<file path="src/rtl/ps2_host_tx_if.sv">
// ps2_host_tx_if: command/status bus between the controlling logic and the PS/2 host transmitter
// Signals:
//   tx_data     command byte to send
//   tx_valid    send request, taken when tx_ready is high
//   tx_ready    transmitter idle and able to take a byte
//   busy        transfer in progress
//   done        one-cycle pulse: byte sent and acknowledged
//   err_noack   one-cycle pulse: device did not acknowledge
//   err_timeout one-cycle pulse: device stopped clocking
interface ps2_host_tx_if;
  logic [7:0] tx_data;
  logic       tx_valid;
  logic       tx_ready;
  logic       busy;
  logic       done;
  logic       err_noack;
  logic       err_timeout;
  modport master (output tx_data, tx_valid, input tx_ready, busy, done, err_noack, err_timeout);
  modport slave  (input tx_data, tx_valid, output tx_ready, busy, done, err_noack, err_timeout);
endinterface

</file>
<file path="src/rtl/ps2_host_tx.sv">
// ps2_host_tx: host-to-device PS/2 transmitter (inhibit, request-to-send, 8 data + odd parity + stop, ACK)
// Ports:
//   sys_clk     system clock
//   reset       asynchronous active-low reset
//   host        command/status bus (slave side)
//   ps2_clk_in  raw PS/2 clock pin level (asynchronous)
//   ps2_dat_in  raw PS/2 data pin level (asynchronous)
//   ps2_clk_oe  1 = pull PS/2 clock low, 0 = release
//   ps2_dat_oe  1 = pull PS/2 data low, 0 = release
module ps2_host_tx #(
  parameter int INHIBIT_CYC = 6000,
  parameter int TIMEOUT_CYC = 750000,
  parameter int CNT_W       = 20
) (
  input  logic              sys_clk,
  input  logic              reset,
  ps2_host_tx_if.slave      host,
  input  logic              ps2_clk_in,
  input  logic              ps2_dat_in,
  output logic              ps2_clk_oe,
  output logic              ps2_dat_oe
);
  typedef enum logic [2:0] {IDLE, INHIBIT, RTS, SEND, ACK, WAIT_IDLE} state_t;
  localparam logic [CNT_W-1:0] INH_T = CNT_W'(INHIBIT_CYC - 1);
  localparam logic [CNT_W-1:0] TMO_T = CNT_W'(TIMEOUT_CYC - 1);
  state_t state, state_n;
  logic [CNT_W-1:0] cnt, cnt_n;
  logic [3:0] k, k_n;
  logic [7:0] shreg, shreg_n;
  logic par, par_n;
  logic clk_oe_n, dat_oe_n, done_q, done_n, noack_q, noack_n, tmo_q, tmo_n;
  logic [1:0] clk_s, dat_s;
  logic clk_h, fall, tmo;
  assign fall = clk_h & ~clk_s[1];
  assign tmo = cnt == TMO_T;
  assign host.tx_ready = state == IDLE;
  assign host.busy = state != IDLE;
  assign host.done = done_q;
  assign host.err_noack = noack_q;
  assign host.err_timeout = tmo_q;
  always_comb begin
    state_n = state;
    cnt_n = cnt;
    k_n = k;
    shreg_n = shreg;
    par_n = par;
    clk_oe_n = ps2_clk_oe;
    dat_oe_n = ps2_dat_oe;
    done_n = 1'b0;
    noack_n = 1'b0;
    tmo_n = 1'b0;
    case (state)
      IDLE: if (host.tx_valid) begin
        state_n = INHIBIT;
        cnt_n = '0;
        k_n = '0;
        shreg_n = host.tx_data;
        par_n = ~^host.tx_data;
        clk_oe_n = 1'b1;
      end
      INHIBIT: if (cnt == INH_T) begin
        state_n = RTS;
        cnt_n = '0;
        clk_oe_n = 1'b0;
        dat_oe_n = 1'b1;
      end else cnt_n = cnt + 1'b1;
      default: begin
        // from clock release onward the counter measures the timeout window and saturates
        cnt_n = tmo ? cnt : cnt + 1'b1;
        if (tmo) begin
          state_n = IDLE;
          clk_oe_n = 1'b0;
          dat_oe_n = 1'b0;
          tmo_n = 1'b1;
        end else case (state)
          RTS: begin
            state_n = SEND;
            k_n = '0;
          end
          SEND: if (fall) begin
            dat_oe_n = (k == 4'd8) ? ~par : (k == 4'd9) ? 1'b0 : ~shreg[k[2:0]];
            k_n = k + 1'b1;
            state_n = (k == 4'd9) ? ACK : SEND;
          end
          ACK: if (fall) begin
            noack_n = dat_s[1];
            state_n = dat_s[1] ? IDLE : WAIT_IDLE;
          end
          WAIT_IDLE: if (clk_s[1] & dat_s[1]) begin
            done_n = 1'b1;
            state_n = IDLE;
          end
          default: state_n = IDLE;
        endcase
      end
    endcase
  end
  always_ff @(posedge sys_clk or negedge reset) begin
    if (!reset) begin
      state <= IDLE;
      cnt <= '0;
      k <= '0;
      shreg <= '0;
      par <= 1'b0;
      ps2_clk_oe <= 1'b0;
      ps2_dat_oe <= 1'b0;
      done_q <= 1'b0;
      noack_q <= 1'b0;
      tmo_q <= 1'b0;
      clk_s <= 2'b11;
      dat_s <= 2'b11;
      clk_h <= 1'b1;
    end else begin
      state <= state_n;
      cnt <= cnt_n;
      k <= k_n;
      shreg <= shreg_n;
      par <= par_n;
      ps2_clk_oe <= clk_oe_n;
      ps2_dat_oe <= dat_oe_n;
      done_q <= done_n;
      noack_q <= noack_n;
      tmo_q <= tmo_n;
      clk_s <= {clk_s[0], ps2_clk_in};
      dat_s <= {dat_s[0], ps2_dat_in};
      clk_h <= clk_s[1];
    end
  end
endmodule

</file>
<file path="src/flat_wrapper.sv">
// flat-port wrapper written by rule: the top's interface ports become plain ports
module ps2_host_tx_flat 
#(
  parameter int INHIBIT_CYC = 6000,
  parameter int TIMEOUT_CYC = 750000,
  parameter int CNT_W       = 20
)
  (sys_clk, reset, ps2_clk_in, ps2_dat_in, ps2_clk_oe, ps2_dat_oe, host_tx_data, host_tx_valid, host_tx_ready, host_busy, host_done, host_err_noack, host_err_timeout);
  ps2_host_tx_if host_i ();
  input  logic sys_clk;
  input  logic reset;
  input  logic ps2_clk_in;
  input  logic ps2_dat_in;
  output logic ps2_clk_oe;
  output logic ps2_dat_oe;
  input wire logic [$bits(host_i.tx_data)-1:0] host_tx_data;
  input wire logic [$bits(host_i.tx_valid)-1:0] host_tx_valid;
  output wire logic [$bits(host_i.tx_ready)-1:0] host_tx_ready;
  output wire logic [$bits(host_i.busy)-1:0] host_busy;
  output wire logic [$bits(host_i.done)-1:0] host_done;
  output wire logic [$bits(host_i.err_noack)-1:0] host_err_noack;
  output wire logic [$bits(host_i.err_timeout)-1:0] host_err_timeout;
  assign host_i.tx_data = host_tx_data;
  assign host_i.tx_valid = host_tx_valid;
  assign host_tx_ready = host_i.tx_ready;
  assign host_busy = host_i.busy;
  assign host_done = host_i.done;
  assign host_err_noack = host_i.err_noack;
  assign host_err_timeout = host_i.err_timeout;
  ps2_host_tx #(.INHIBIT_CYC(INHIBIT_CYC), .TIMEOUT_CYC(TIMEOUT_CYC), .CNT_W(CNT_W)) u_core (.sys_clk(sys_clk), .reset(reset), .host(host_i), .ps2_clk_in(ps2_clk_in), .ps2_dat_in(ps2_dat_in), .ps2_clk_oe(ps2_clk_oe), .ps2_dat_oe(ps2_dat_oe));
endmodule
</file>
<file path="config.mk">
export PLATFORM = ihp-sg13g2
export DESIGN_NAME = ps2_host_tx_flat
export DESIGN_NICKNAME = d
export VERILOG_FILES = /design/src/rtl/ps2_host_tx_if.sv /design/src/rtl/ps2_host_tx.sv /design/src/flat_wrapper.sv
export SDC_FILE = /design/constraint.sdc
export NUM_CORES = 1
export LEC_CHECK = 0
export ABC_AREA = 1
export BUFFER_PORTS_ARGS = -buffer_cell sg13g2_buf_2
export CAP_MARGIN = 10
export CORE_MARGIN = 20
export CORE_UTILIZATION = 50
export DETAILED_ROUTE_END_ITERATION = 7
export PLACE_DENSITY = 0.7
export SLEW_MARGIN = 10
export SYNTH_ARGS = -nofsm -noshare
export SYNTH_HDL_FRONTEND = slang
export SYNTH_SLANG_ARGS = --single-unit
</file>
<file path="constraint.sdc">
create_clock -name sys_clk -period 1.3 [get_ports sys_clk]
set_input_delay 0.195 -clock sys_clk [delete_from_list [all_inputs] [get_ports sys_clk]]
set_output_delay 0.195 -clock sys_clk [all_outputs]
set_load 0.05 [all_outputs]
</file>
### After elaboration in Yosys (flattened, before gate mapping)

Cells that the tools add are included.

* bits of input ports: 13
* memory bits (read-only): 0
* bits in registers: 46
* memories kept: 0
* RAM bits: 0
* latch bits: 0

* bitwise logic cells: 7
* multiplexer cells: 42
* $add $sub $neg: 2
* div/mod/pow operators: 0
* eq/ne operators: 17
* shift operators: 0
* magnitude comparators: 1
* reductions and logical operators: 14
* multiply operators: 0

Operators by type and width (number)
* 20-bit two-way mux: 3
* 20-bit one-hot mux with 2 select lines: 1
* 3-bit two-way mux: 8
* 20-bit by 1-bit adder with 20-bit output (second input constant): 1
* 20-bit by 13-bit equality test with 1-bit output (second input constant): 1
* 20-bit equality test (second input constant): 1
* 1-bit two-way mux: 20
* 4-bit one-hot mux with 2 select lines: 2
* 3-bit nonzero test: 5
* 4-bit two-way mux: 3
* 3-bit one-hot mux with 4 select lines: 1
* 5-bit by 2-bit != test with 1-bit output (second input constant): 2
* 5-bit AND reduction: 2
* 4-bit equality test (second input constant): 2
* 8-bit XNOR reduction: 1
* 3-bit by 2-bit equality test with 1-bit output (second input constant): 2
* 3-bit equality test (second input constant): 2
* 3-bit one-hot mux with 2 select lines: 1
* 5-bit by 3-bit != test with 1-bit output (second input constant): 1
* 1-bit NOT: 5
* 4-bit by 1-bit adder with 4-bit output (second input constant): 1
* 3-bit by 4-bit < comparator with 1-bit output (second input constant): 1
* 2-bit != test (second input constant): 2
* 1-bit one-hot mux with 2 select lines: 2
* 11 further kinds: 13

### Longest topological paths before layout

Gate-level depths: netlist of the first run.

* depth after elaboration: 9
* gate-level depth with buffers: 12

### Least setup slack after synthesis of the first run

Ideal clock, no wire load.

* path type: register to register
* from: reg u_core.state[1]
* to: reg u_core.cnt[2]
* period minus slack after synthesis: 1.382 ns
* path slack: -0.082 ns
* cell stages (with the launch flop): 9
* required time: 1.162 ns
* arrival: 1.244 ns
* cells stage by stage: dfrbpq_1 nor2_2 inv_1 nor2_2 inv_2 nor2_2 nor2_2 buf_4 a221oi_1

* cells in the longest elaborated chain, start to end: 3

Ends and longest elaborated chain
* start, declared: RTL line ps2_host_tx.sv:26 `state_t state, state_n;`
* start signal, assigned: RTL line ps2_host_tx.sv:114 `state <= state_n;`
* 3-bit logical NOT *
* named net host_tx_ready: RTL line flat_wrapper.sv:18 `output wire logic [$bits(host_i.tx_ready)-1:0] host_tx_ready;`
* 3-bit != test (no source line) / 2-bit != test (equally long branches)
* 2-bit AND reduction (no source line)
* end signal, assigned: RTL line ps2_host_tx.sv:115 `cnt <= cnt_n;`
* end, declared: RTL line ps2_host_tx.sv:27 `logic [CNT_W-1:0] cnt, cnt_n;`

Mark *: on every way through the listed nets, which the timed path passes. The rest lies on a longest branch.
A chain may end at the register's enable or synchronous reset.

### Final worst setup path of the first run

* from: reg u_core.cnt[6]
* to: reg u_core.cnt[12]

* cells in the longest elaborated chain, start to end: 3

Ends and longest elaborated chain
* 20-bit by 1-bit adder with 20-bit output (tied with other cells): RTL line ps2_host_tx.sv:66, ps2_host_tx.sv:69
* 20-bit two-way mux (tied with other cells): RTL line ps2_host_tx.sv:69 `cnt_n = tmo ? cnt : cnt + 1'b1;`
* 20-bit one-hot mux with 2 select lines / 2-bit AND reduction (equally long branches)

Parallel ways exist; a longest one is shown, timed or not. The select of a mux whose other input is x is not followed.

==> key figures, run 1 <==
Outcome
  – Status: finished with violations
  – Failing checks: negative setup slack

Floorplan
  – Initial Utilization: 0.5241
  – Chip width: 134.8 µm
  – Die H: 134.8 µm
  – Core Area: around 8600 µm²
  – DIE AREA: 18180 µm²
  – I/O Pins: 20
  – Tap cell count: 0
  – FP Rows: 24

Drt
  – Routed WL: around 8000 µm
  – 1st-pass router iterations: 4
  – Initial DRC Count: approximately 130
  – Metal3 WL: 3580 µm
  – ANT nets after route: 0
  – Drt wl/cell: 21.93 µm
  – Max Used Layer: Metal4
  – Drt drc: 0
  – Vias per inst: 5.954
  – Via Count: 2203
  – DRT Metal2 WL: 4216 µm
  – Metal4 routed WL: 318 µm

Logic synthesis
  – Synth Instances: 294
  – Post-synth cell types: 27
  – Post-synthesis sequential area ratio: 0.5012
  – Avg Cell Area, Syn: ~15 µm²
  – Seq cells post-synth: 46
  – YS warnings: 1
  – Syn_nets: 307
  – Ys flop type: dfrbpq_1
  – Mapped Area: approximately 4500 µm²

Final layout
  – Layout Cells excl Fill: 370
  – Share of cells above drive strength 1: 0.2811
  – Antenna Cells: 0
  – Final Core Density: 0.6191
  – Nets: between 300 and 400
  – Layout area overhead: 18.12%

Worst setup path
  – Critical path, cell by cell: inv_4 -> nand2_2 -> nor2_1 -> nand3_1 -> buf_1 -> nor3_2 -> nor2_2 -> buf_1 -> nand4_1 -> buf_1 -> o21ai_1 -> nor2_1
  – Crit path kind: flip-flop to flip-flop
  – Cell type of the slowest stage on the worst timing path: dfrbpq_2
  – CP startpoint kind: flip-flop
  – Critical Path End Type: flip-flop
  – CP peak stage delay: 0.21 ns
  – Most used cell, CP: buf_1
  – Critical Path AT: 1.42 ns
  – WP data required: around 1.4 ns
  – Crit Path Max Fanout: 4

Clock tree
  – H-tree levels: 3
  – CTS tree: done
  – Clk slew on worst S/H paths: 0.05 ns
  – CTS root buffer: buf_4
  – TritonCTS Buffers: 9
  – Clock Latency Late Sink: 0.23 ns
  – Clock Sinks: 46
  – Longest Clk Path Bufs: 2
  – Hold_buf cts: 0

Placed design
  – Placed Cells: 349
  – Final Wtd Congestion: 0.4938
  – Hpwl dp: 6155 µm
  – I/O Buffers: 19

Run
  – MaxCap Viol Count: 0

STA
  – Final setup TNS: -0.05581 ns
  – Final worst-path setup slack: -0.01730 ns
  – FMAX: 759.1 MHz
  – RSZ-0062 raised after global routing: yes
  – Max-fanout violation count: 0
  – Worst Skew: 0.009498 ns
  – Final Hold Vio Count: 0
  – Final Cycle Share: 1.013
  – Final Slew Violations: 0
  – Final setup vio count: 4
  – WHS: 0.07770 ns
  – Slew margin rel.: 0.8617
  – Slew @ Worst Pin: 0.3468 ns
  – Post-route minimum period: between 1 and 1.5 ns

Power
  – Combinational share of power: 0.297
  – Clk pwr share: 0.129
  – LEAKAGE: 229.8 nW
  – Cell Pwr Density: around 800 nW/µm²
  – Reg power frac: 0.574
  – Overall power: 4.316 mW
  – Maximum VDD drop: approximately 5200 µV
  – Int Power: 3.135 mW
  – Switching power of the nets: roughly 1.2 mW
  – Switching Fraction: 0.2737

Global route
  – Vias in the first global route: 2137
  – First-pass GRT wire length: 12420 µm
  – Initial antenna violation count: 0
  – Remaining Overflow, GRT: 0
  – Largest net degree at the start of global routing: 9
  – GR Util All Layers: 0.06104

Hold path
  – Worst min-delay path class: input port to flip-flop
-- cells in the mapped netlist, types with 4 or more instances --
| library cell | count | area [µm²] |
|---|---|---|
| o21ai_1 | 20 | 181.4 |
| nor3_1 | 17 | 154.2 |
| nand3_1 | 20 | 181.4 |
| xnor2_1 | 8 | 116.1 |
| inv_1 | 41 | 223.2 |
| nor2_1 | 34 | 246.8 |
| nor2_2 | 7 | 76.20 |
| nand2b_1 | 4 | 36.29 |
| nand2_1 | 32 | 232.2 |
| nand2_2 | 5 | 54.43 |
| nor3_2 | 6 | 97.98 |
| nor2b_1 | 6 | 54.43 |
| a21oi_1 | 15 | 136.1 |
| mux2_1 | 7 | 127.0 |
| dfrbpq_1 | 46 | 2253 |
| nand4_1 | 6 | 65.32 |
-- worst max-delay path: cells and delay by family, from the launching register on --
kind / cells / cell delay, ns
AOI/OAI and AO/OA: 1 / 0.05
and+or+nand+nor: 7 / 0.59
buffers and inverters: 4 / 0.34
DFF: 1 / 0.21
-- per-stage QoR --
stage | setup WS [ns] | cell area [µm²]
6_report | -0.01730 | 5311
5_1_grt | -0.09158 | 5311
4_1_cts | 0.001651 | 5115
3_5_place_dp | 0.02514 | 4966
3_3_place_gp | 0.01822 | 4966
2_1_floorplan | 0.002203 | 4511
-- repair_timing --
action                     CTS  global route
setup endpoints to repair    1            24
pin swaps                    1            22
setup buffers                1             9
gates resized for setup      0            42
-- power groups by stage --
stage	Combinational (mW)	Clock, mW	Sequential (mW)
floorplan	0.793	0	2.50
global placement	1.22	0	2.49
detailed placement	1.23	0	2.49
CTS	1.24	0.572	2.47
global route	1.41	0.620	2.50
finish	1.28	0.559	2.48
-- layout by cell type, fill, tap and decap left out --
cell type | netlist | routed
a21oi_1 | 15 | 15
a221oi_1 | 2 | 2
a22oi_1 | 2 | 2
and3_1 | 1 | 1
buf_1 | 0 | 39
buf_2 | 1 | 26
buf_4 | 1 | 9
buf_8 | 0 | 2
dfrbpq_1 | 46 | 31
dfrbpq_2 | 0 | 15
inv_1 | 41 | 34
inv_2 | 3 | 11
inv_4 | 2 | 3
mux2_1 | 7 | 7
nand2_1 | 32 | 27
nand2_2 | 5 | 10
nand2b_1 | 4 | 4
nand3_1 | 20 | 20
nand3b_1 | 3 | 3
nand4_1 | 6 | 6
nor2_1 | 34 | 30
nor2_2 | 7 | 11
nor2b_1 | 6 | 4
nor2b_2 | 0 | 2
nor3_1 | 17 | 11
nor3_2 | 6 | 12
nor4_1 | 1 | 1
nor4_2 | 3 | 3
o21ai_1 | 20 | 20
xnor2_1 | 8 | 8
xor2_1 | 1 | 1
-- kinds of logic after synthesis --
kind of cell,after synthesis,share of synthesized area
simple gates,145,0.2950
buf+inv,48,0.06457
flops,46,0.5012
compound gates,39,0.08191
xor+xnor,9,0.02906
mux,7,0.02825
-- path summary, 6_finish.rpt --
kind | from | end | slack (ns) | cells after the start
max | u_core.cnt[6] | u_core.cnt[12] | -0.02 | 12
min | ps2_dat_in | u_core.dat_s[0] | 0.08 | 2
max reg2reg | u_core.cnt[6] | u_core.cnt[12] | -0.02 | 12
min reg2reg | u_core.clk_s[0] | u_core.clk_s[1] | 0.20 | 0
max in group asynchronous | reset | u_core.cnt[5] | 0.71 | 3
min in group asynchronous | reset | u_core.state[0] | 0.19 | 1
-- area by class of cell --
type / instances / area, µm²
repair buffers: 67 / 566.1
fillers: 456 / 3268
flip-flops and latches: 46 / 2281
inverters: 46 / 286.7
multi-input cells: 200 / 2036
clock buffers: 9 / 130.6
clock inverters: 2 / 10.89
-- registers in the layout (all words and copies together), names as in the netlist --
register / cells
u_core.par: 1
u_core.clk_h: 1
u_core.k: 4
u_core.dat_s: 2
u_core.host.err_timeout: 1
u_core.state: 3
u_core.ps2_dat_oe: 1
u_core.clk_s: 2
u_core.cnt: 20
u_core.host.err_noack: 1
u_core.shreg: 8
u_core.host.done: 1
u_core.ps2_clk_oe: 1
-- metal layers --
metal	up-vias	GRT usage
Metal1	1167	-
Metal2	986	0.1484
Metal3	50	0.1008
Metal4	0	0.0007905
Metal5	-	0
No activity file was read; power rests on OpenSTA's default activity.
==> run 2, diff against run 1 <==
--- a/config.mk
+++ b/config.mk
@@ -8,10 +8,13 @@
 export ABC_AREA = 1
 export BUFFER_PORTS_ARGS = -buffer_cell sg13g2_buf_2
 export CAP_MARGIN = 10
+export CELL_PAD_IN_SITES_DETAIL_PLACEMENT = 1
+export CELL_PAD_IN_SITES_GLOBAL_PLACEMENT = 2
 export CORE_MARGIN = 20
-export CORE_UTILIZATION = 50
+export CORE_UTILIZATION = 39
 export DETAILED_ROUTE_END_ITERATION = 7
-export PLACE_DENSITY = 0.7
+export GPL_TIMING_DRIVEN = 0
+export PLACE_DENSITY_LB_ADDON = 0.1
 export SLEW_MARGIN = 10
 export SYNTH_ARGS = -nofsm -noshare
 export SYNTH_HDL_FRONTEND = slang
==> key figures, run 2 (same netlist as run 1, synthesis figures left out) <==
Outcome
  – Status: finished with violations
  – Failing checks: negative setup slack

Worst setup path
  – CP peak stage delay: 0.20 ns (about the same)
  – Critical Path Start: u_core.cnt[0]
  – Critical Path End Type: flip-flop
  – Critical Path AT: 1.47 ns (+0.05 ns)
  – CP startpoint kind: flip-flop
  – FF-to-FF setup slack: -0.05 ns (-0.03 ns)
  – CP bufs+invs: 4 (unchanged)
  – Crit Path Max Fanout: 4 (unchanged)
  – Cell type of the slowest stage on the worst timing path: dfrbpq_2
  – WP data required: 1.42 ns (about the same)
  – Most used cell, CP: nand2_2
  – Worst R2R Start: u_core.cnt[0]
  – Crit path kind: flip-flop to flip-flop
  – Critical path, cell by cell: nand2_2 -> nor3_2 -> buf_2 -> nand2_2 -> buf_2 -> nor2_2 -> nor2_2 -> nand2_2 -> nand4_1 -> buf_2 -> inv_2 -> nand2_2 -> nand2_2
  – Delay-heaviest family, CP: simple AND/OR/NAND/NOR gates

Run
  – MaxCap Viol Count: 0 (unchanged)

Clock tree
  – CTS root buffer: buf_4
  – Hold_buf cts: 0 (unchanged)
  – Longest Clk Path Bufs: 2 (unchanged)
  – Clock Latency Late Sink: 0.24 ns (about the same)
  – Clk slew on worst S/H paths: 0.05 ns (about the same)
  – TritonCTS Buffers: 9 (unchanged)
  – CTS tree: done
  – H-tree levels: 3 (unchanged)
  – Clock Sinks: 46 (unchanged)

Final layout
  – Layout area overhead: 23.97%
  – Nets: 392 (+2.3%)
  – Final Cell Area: 5574 µm² (+5.0%)
  – Area occupied by registers: 2283 µm² (about the same)
  – Multi-input gate area: 2103 µm² (+3.3%)
  – Biggest regs: u_core.cnt (20), u_core.shreg (8), u_core.k (4)
  – Layout Cells excl Fill: 379 (+2.4%)
  – Filler Cell Count: 772 (+69%)
  – Share of cells above drive strength 1: 0.3219 (+0.04082)
  – Antenna Cells: 0 (unchanged)
  – Most frequent cells in the layout: 42 x buf_1, 35 x inv_1, 30 x dfrbpq_1
  – Most common cell after layout, fill and taps aside: buf_1
  – Largest register by flop count: u_core.cnt
  – Max FFs per register: 20 (unchanged)

Power
  – LEAKAGE: 323.8 nW (+41%)
  – Cell Pwr Density: 828.4 nW/µm² (+1.9%)
  – Reg power frac: 0.540 (-0.034)
  – Combinational share of power: 0.334 (+0.037)
  – Overall power: 4.617 mW (+7.0%)
  – Int Power: 3.295 mW (+5.1%)
  – Clk pwr share: 0.126 (-0.003)
  – Switching power of the nets: 1.322 mW (+12%)
  – Switching Fraction: 0.2863 (+0.01261)
  – Maximum VDD drop: 17570 µV (+240%)

STA
  – Slew @ Worst Pin: 0.3282 ns (-0.01861 ns)
  – Final setup TNS: -0.2365 ns (-0.1807 ns)
  – Final Slew Violations: 0 (unchanged)
  – Post-route minimum period: 1.351 ns (+0.03337 ns)
  – Worst Skew: 0.008697 ns (-0.0008012 ns)
  – Max-fanout violation count: 0 (unchanged)
  – WHS: 0.07247 ns (-0.005227 ns)
  – Final Cycle Share: 1.039 (+0.02567)
  – Final worst-path setup slack: -0.05067 ns (-0.03337 ns)
  – FMAX: 740.4 MHz (-2.5%)
  – Final setup vio count: 11 (+7)
  – RSZ-0062 raised after global routing: yes
  – Final Hold Vio Count: 0 (unchanged)
  – Slew margin rel.: 0.8691 (+0.007421)

Hold path
  – Hold wc startpoint: ps2_dat_in
  – Worst min-delay path class: input port to flip-flop

Global route
  – Metal2 Use GR: 0.1500 (+0.001658)
  – GR Util All Layers: 0.06210 (+0.001057)
  – Vias in the first global route: 2349 (+9.9%)
  – Top Usage Layer GRT: Metal2
  – Largest net degree at the start of global routing: 9 (unchanged)
  – Metal3 Usage GRT: 0.1038 (+0.003005)
  – Remaining Overflow, GRT: 0 (unchanged)
  – First-pass GRT wire length: 14900 µm (+20%)
  – Initial antenna violation count: 0 (unchanged)
  – Metal4 usage: 0 (-0.0007905)

Drt
  – 1st-pass router iterations: 4 (unchanged)
  – Drt drc: 0 (unchanged)
  – Drt wl/cell: 25.69 µm (+17%)
  – Initial DRC Count: 99 (-23%)
  – Routed WL: 9738 µm (+20%)
  – Via Count: 2224 (+0.95%)
  – Vias per inst: 5.868 (-1.4%)
  – ANT nets after route: 0 (unchanged)

Floorplan
  – Initial Utilization: 0.4116 (-0.1126)
  – DIE AREA: 21720 µm² (+19%)
  – Die H: 147.4 µm (+9.3%)
  – Tap cell count: 0 (unchanged)
  – Chip width: 147.4 µm (+9.3%)
  – Core Area: 10920 µm² (+27%)
  – I/O Pins: 20 (unchanged)
  – FP Rows: 27 (+13%)

Placed design
  – Placed Cells: 324 (-7.2%)
  – Placed inst area: 4763 µm² (-4.1%)
  – Final Wtd Congestion: 0.4910 (-0.57%)
  – I/O Buffers: 19 (unchanged)
  – Hpwl dp: 6923 µm (+12%)
## run 2: power by group through the flow
| stage | Sequential, mW | Combinational (mW) | Clock, mW |
|---|---|---|---|
| 2_1_floorplan | 2.50 | 0.793 | 0 |
| 3_3_place_gp | 2.50 | 1.11 | 0 |
| 3_5_place_dp | 2.51 | 1.14 | 0 |
| 4_1_cts | 2.49 | 1.34 | 0.609 |
| 5_1_grt | 2.52 | 1.69 | 0.657 |
| 6_report | 2.49 | 1.54 | 0.584 |
## run 2: worst paths after layout
kind                            depth (start not counted)         endpoint
worst max-delay path                                   13  u_core.state[2]
worst min register to register                          0  u_core.dat_s[1]
worst max register to register                         13  u_core.state[2]
max in group asynchronous                               4    u_core.cnt[5]
worst min-delay path                                    2  u_core.dat_s[0]
min in group asynchronous                               2    u_core.cnt[8]
## run 2: what timing repair did
action,CTS,global route
pin swaps,20,28
setup buffers,23,25
resized for setup,30,44
setup endpoints to repair,32,33
## run 2: area by class of cell
| cell class | count | share of cell area |
|---|---|---|
| flip-flops and latches | 46 | 0.4095 |
| plain buffers | 1 | 0.001628 |
| clock buffers | 9 | 0.02344 |
| inverters | 46 | 0.05176 |
| multi-input cells | 200 | 0.3773 |
| clock inverters | 2 | 0.001953 |
| repair buffers | 75 | 0.1344 |
## run 2: metrics by stage
step,utilization,setup WS [ns]
3_3_place_gp,0.4287,-0.1517
3_5_place_dp,0.4360,-0.2316
4_1_cts,0.4750,-0.01489
5_1_grt,0.5102,-0.1641
6_report,0.5102,-0.05067
2_1_floorplan,-,0.002203
## run 2: layer usage
layer	share of wire	wire, µm
Metal2	0.54	5211
Metal3	0.46	4452
Metal5	0	0
Metal4	0.0075	73
==> run 3, diff against run 2 <==
--- a/config.mk
+++ b/config.mk
@@ -11,7 +11,7 @@
 export CELL_PAD_IN_SITES_DETAIL_PLACEMENT = 1
 export CELL_PAD_IN_SITES_GLOBAL_PLACEMENT = 2
 export CORE_MARGIN = 20
-export CORE_UTILIZATION = 39
+export CORE_UTILIZATION = 33
 export DETAILED_ROUTE_END_ITERATION = 7
 export GPL_TIMING_DRIVEN = 0
 export PLACE_DENSITY_LB_ADDON = 0.1
==> constraint.sdc (replaced) <==
create_clock -name sys_clk -period 1.65 [get_ports sys_clk]
set_input_delay 0.2475 -clock sys_clk [delete_from_list [all_inputs] [get_ports sys_clk]]
set_output_delay 0.2475 -clock sys_clk [all_outputs]
set_load 0.05 [all_outputs]
==> key figures, run 3 (same netlist as run 1, synthesis figures left out) <==
Clock tree
  – CTS tree: done
  – Longest Clk Path Bufs: 2 (unchanged)
  – Clock Latency Late Sink: 0.23 ns (about the same)
  – TritonCTS Buffers: 9 (unchanged)
  – H-tree levels: 3 (unchanged)
  – Clock Sinks: 46 (unchanged)
  – CTS root buffer: buf_4
  – Clk slew on worst S/H paths: 0.05 ns (about the same)
  – Hold_buf cts: 0 (unchanged)

STA
  – Slew @ Worst Pin: 0.3865 ns (+0.05831 ns)
  – Final Hold Vio Count: 0 (unchanged)
  – FMAX: 683.5 MHz (-7.7%)
  – Worst Skew: 0.006664 ns (-0.002033 ns)
  – Slew margin rel.: 0.8459 (-0.02326)
  – RSZ-0062 raised after global routing: no
  – Post-route minimum period: 1.463 ns (+0.1124 ns)
  – Final setup TNS: 0 ns (+0.2365 ns)
  – Final Slew Violations: 0 (unchanged)
  – Final Cycle Share: 0.8867 (-0.1523)
  – Final setup vio count: 0 (-11)
  – Max-fanout violation count: 0 (unchanged)
  – WHS: 0.1192 ns (+0.04675 ns)

Final layout
  – Share of cells above drive strength 1: 0.1746 (-0.1473)
  – Max FFs per register: 20 (unchanged)
  – Most frequent cells in the layout: 46 x dfrbpq_1, 43 x inv_1, 33 x nor2_1
  – Final Core Density: 0.3742 (-0.1360)
  – Filler Cell Count: 953 (+23%)
  – Most common cell after layout, fill and taps aside: dfrbpq_1
  – Largest register by flop count: u_core.cnt
  – Biggest regs: u_core.cnt (20), u_core.shreg (8), u_core.k (4)
  – Antenna Cells: 0 (unchanged)
  – Final Cell Area: 4930 µm² (-12%)
  – Nets: 351 (-10%)
  – Layout area overhead: 9.645%

Drt
  – Routed WL: 8898 µm (-8.6%)
  – Metal3 WL: 4360 µm (-2.1%)
  – Metal4 routed WL: 28 µm (-62%)
  – ANT nets after route: 0 (unchanged)
  – Drt drc: 0 (unchanged)
  – Drt wl/cell: 26.33 µm (+2.5%)
  – Vias per inst: 5.876 (+0.13%)
  – 1st-pass router iterations: 4 (unchanged)
  – Initial DRC Count: 53 (-46%)
  – Via Count: 1986 (-11%)
  – DRT Metal2 WL: 4509 µm (-13%)

Global route
  – Initial antenna violation count: 0 (unchanged)
  – GR Util All Layers: 0.05188 (-0.01022)
  – Vias in the first global route: 2229 (-5.1%)
  – Largest net degree at the start of global routing: 9 (unchanged)
  – Remaining Overflow, GRT: 0 (unchanged)
  – First-pass GRT wire length: 14110 µm (-5.3%)

Power
  – Switching Fraction: 0.2806 (-0.005625)
  – Cell Pwr Density: 674.5 nW/µm² (-19%)
  – Maximum VDD drop: 4543 µV (-74%)
  – Overall power: 3.325 mW (-28%)
  – Switching power of the nets: 0.9332 mW (-29%)
  – Combinational share of power: 0.276 (-0.058)
  – Reg power frac: 0.587 (+0.047)
  – Int Power: 2.392 mW (-27%)
  – LEAKAGE: 502.3 nW (+55%)
  – Clk pwr share: 0.137 (+0.011)

Floorplan
  – I/O Pins: 20 (unchanged)
  – Initial Utilization: 0.3413 (-0.07024)
  – Chip width: 156.7 µm (+6.3%)
  – Tap cell count: 0 (unchanged)
  – Die H: 156.7 µm (+6.3%)
  – Core Area: 13170 µm² (+21%)
  – DIE AREA: 24560 µm² (+13%)
  – FP Rows: 30 (+11%)

Worst setup path
  – Crit path kind: flip-flop to flip-flop
  – Crit Path Max Fanout: 8 (+4)
  – Critical Path End Type: flip-flop
  – Worst R2R Start: u_core.state[1]
  – CP startpoint kind: flip-flop
  – Critical Path Start: u_core.state[1]
  – WP data required: 1.76 ns (+0.34 ns)
  – Critical Path AT: 1.58 ns (+0.11 ns)

Placed design
  – Hpwl dp: 6954 µm (+0.45%)
  – Placed inst area: 4734 µm² (-0.61%)
  – I/O Buffers: 19 (unchanged)
  – Final Wtd Congestion: 0.4931 (+0.43%)

Hold path
  – Worst min-delay path class: input port to flip-flop
  – Hold wc startpoint: ps2_clk_in

Outcome
  – Status: finished, final reports clean

Run
  – MaxCap Viol Count: 0 (unchanged)
run 3: cell types whose count changed in the layout (fill, tap and decap cells not counted), sizes merged:
| cell | before | now |
|---|---|---|
| buf | 85 | 44 |
run 3: path summary, 6_finish.rpt:
kind,cells past startpoint,endpoint,slack [ns]
worst max-delay path,7,u_core.shreg[5],0.19
max in group asynchronous,3,u_core.host.err_noack,0.93
min in group asynchronous,2,u_core.cnt[3],0.40
worst min-delay path,2,u_core.clk_s[0],0.12
worst max register to register,7,u_core.shreg[5],0.19
worst min register to register,0,u_core.dat_s[1],0.21
run 3: metrics by stage:
| stage | cells | setup slack, ns |
|---|---|---|
| after CTS | 333 | 0.06404 |
| after floorplan | 294 | 0.2676 |
| after detailed placement | 322 | 0.08830 |
| after global routing | 338 | 0.02877 |
| after global placement | 313 | 0.1394 |
| final | 338 | 0.1869 |
run 3: cell type report:
type                    instances  area, µm²  share of cell area
multi-input cells             200       1963              0.3982
clock inverters                 2      10.89            0.002208
inverters                      46      266.7             0.05410
repair buffers                 33      281.2             0.05705
clock buffers                   9      130.6             0.02650
plain buffers                   2      23.59            0.004785
flip-flops and latches         46       2253              0.4571
run 3: repair_timing:
| action | CTS | global route |
|---|---|---|
| gates resized for setup | 0 | 2 |
| setup buffers | 0 | 5 |
| endpoints found under the setup margin | 0 | 13 |
run 3: power by group through the flow:
stage | Sequential, mW | Combinational [mW] | Clock [mW]
after floorplan | 1.97 | 0.611 | 0
after global placement | 1.97 | 0.871 | 0
after detailed placement | 1.98 | 0.893 | 0
after CTS | 1.96 | 0.897 | 0.474
after global routing | 1.97 | 1.03 | 0.518
final | 1.95 | 0.919 | 0.456
run 3: critical path: stages, from the launching register on:
cell	delay (ns)
dfrbpq_1	0.23
nor2_2	0.12
inv_1	0.11
nor2_2	0.13
nand2_1	0.26
buf_2	0.15
buf_1	0.17
mux2_1	0.17
run 3: routing by layer:
layer	track usage	up-vias	part of all wire
Metal3	0.08934	6	0.49
Metal2	0.1217	886	0.51
Metal4	0	0	0.0031
Metal1	-	1094	-
Metal5	0	-	0
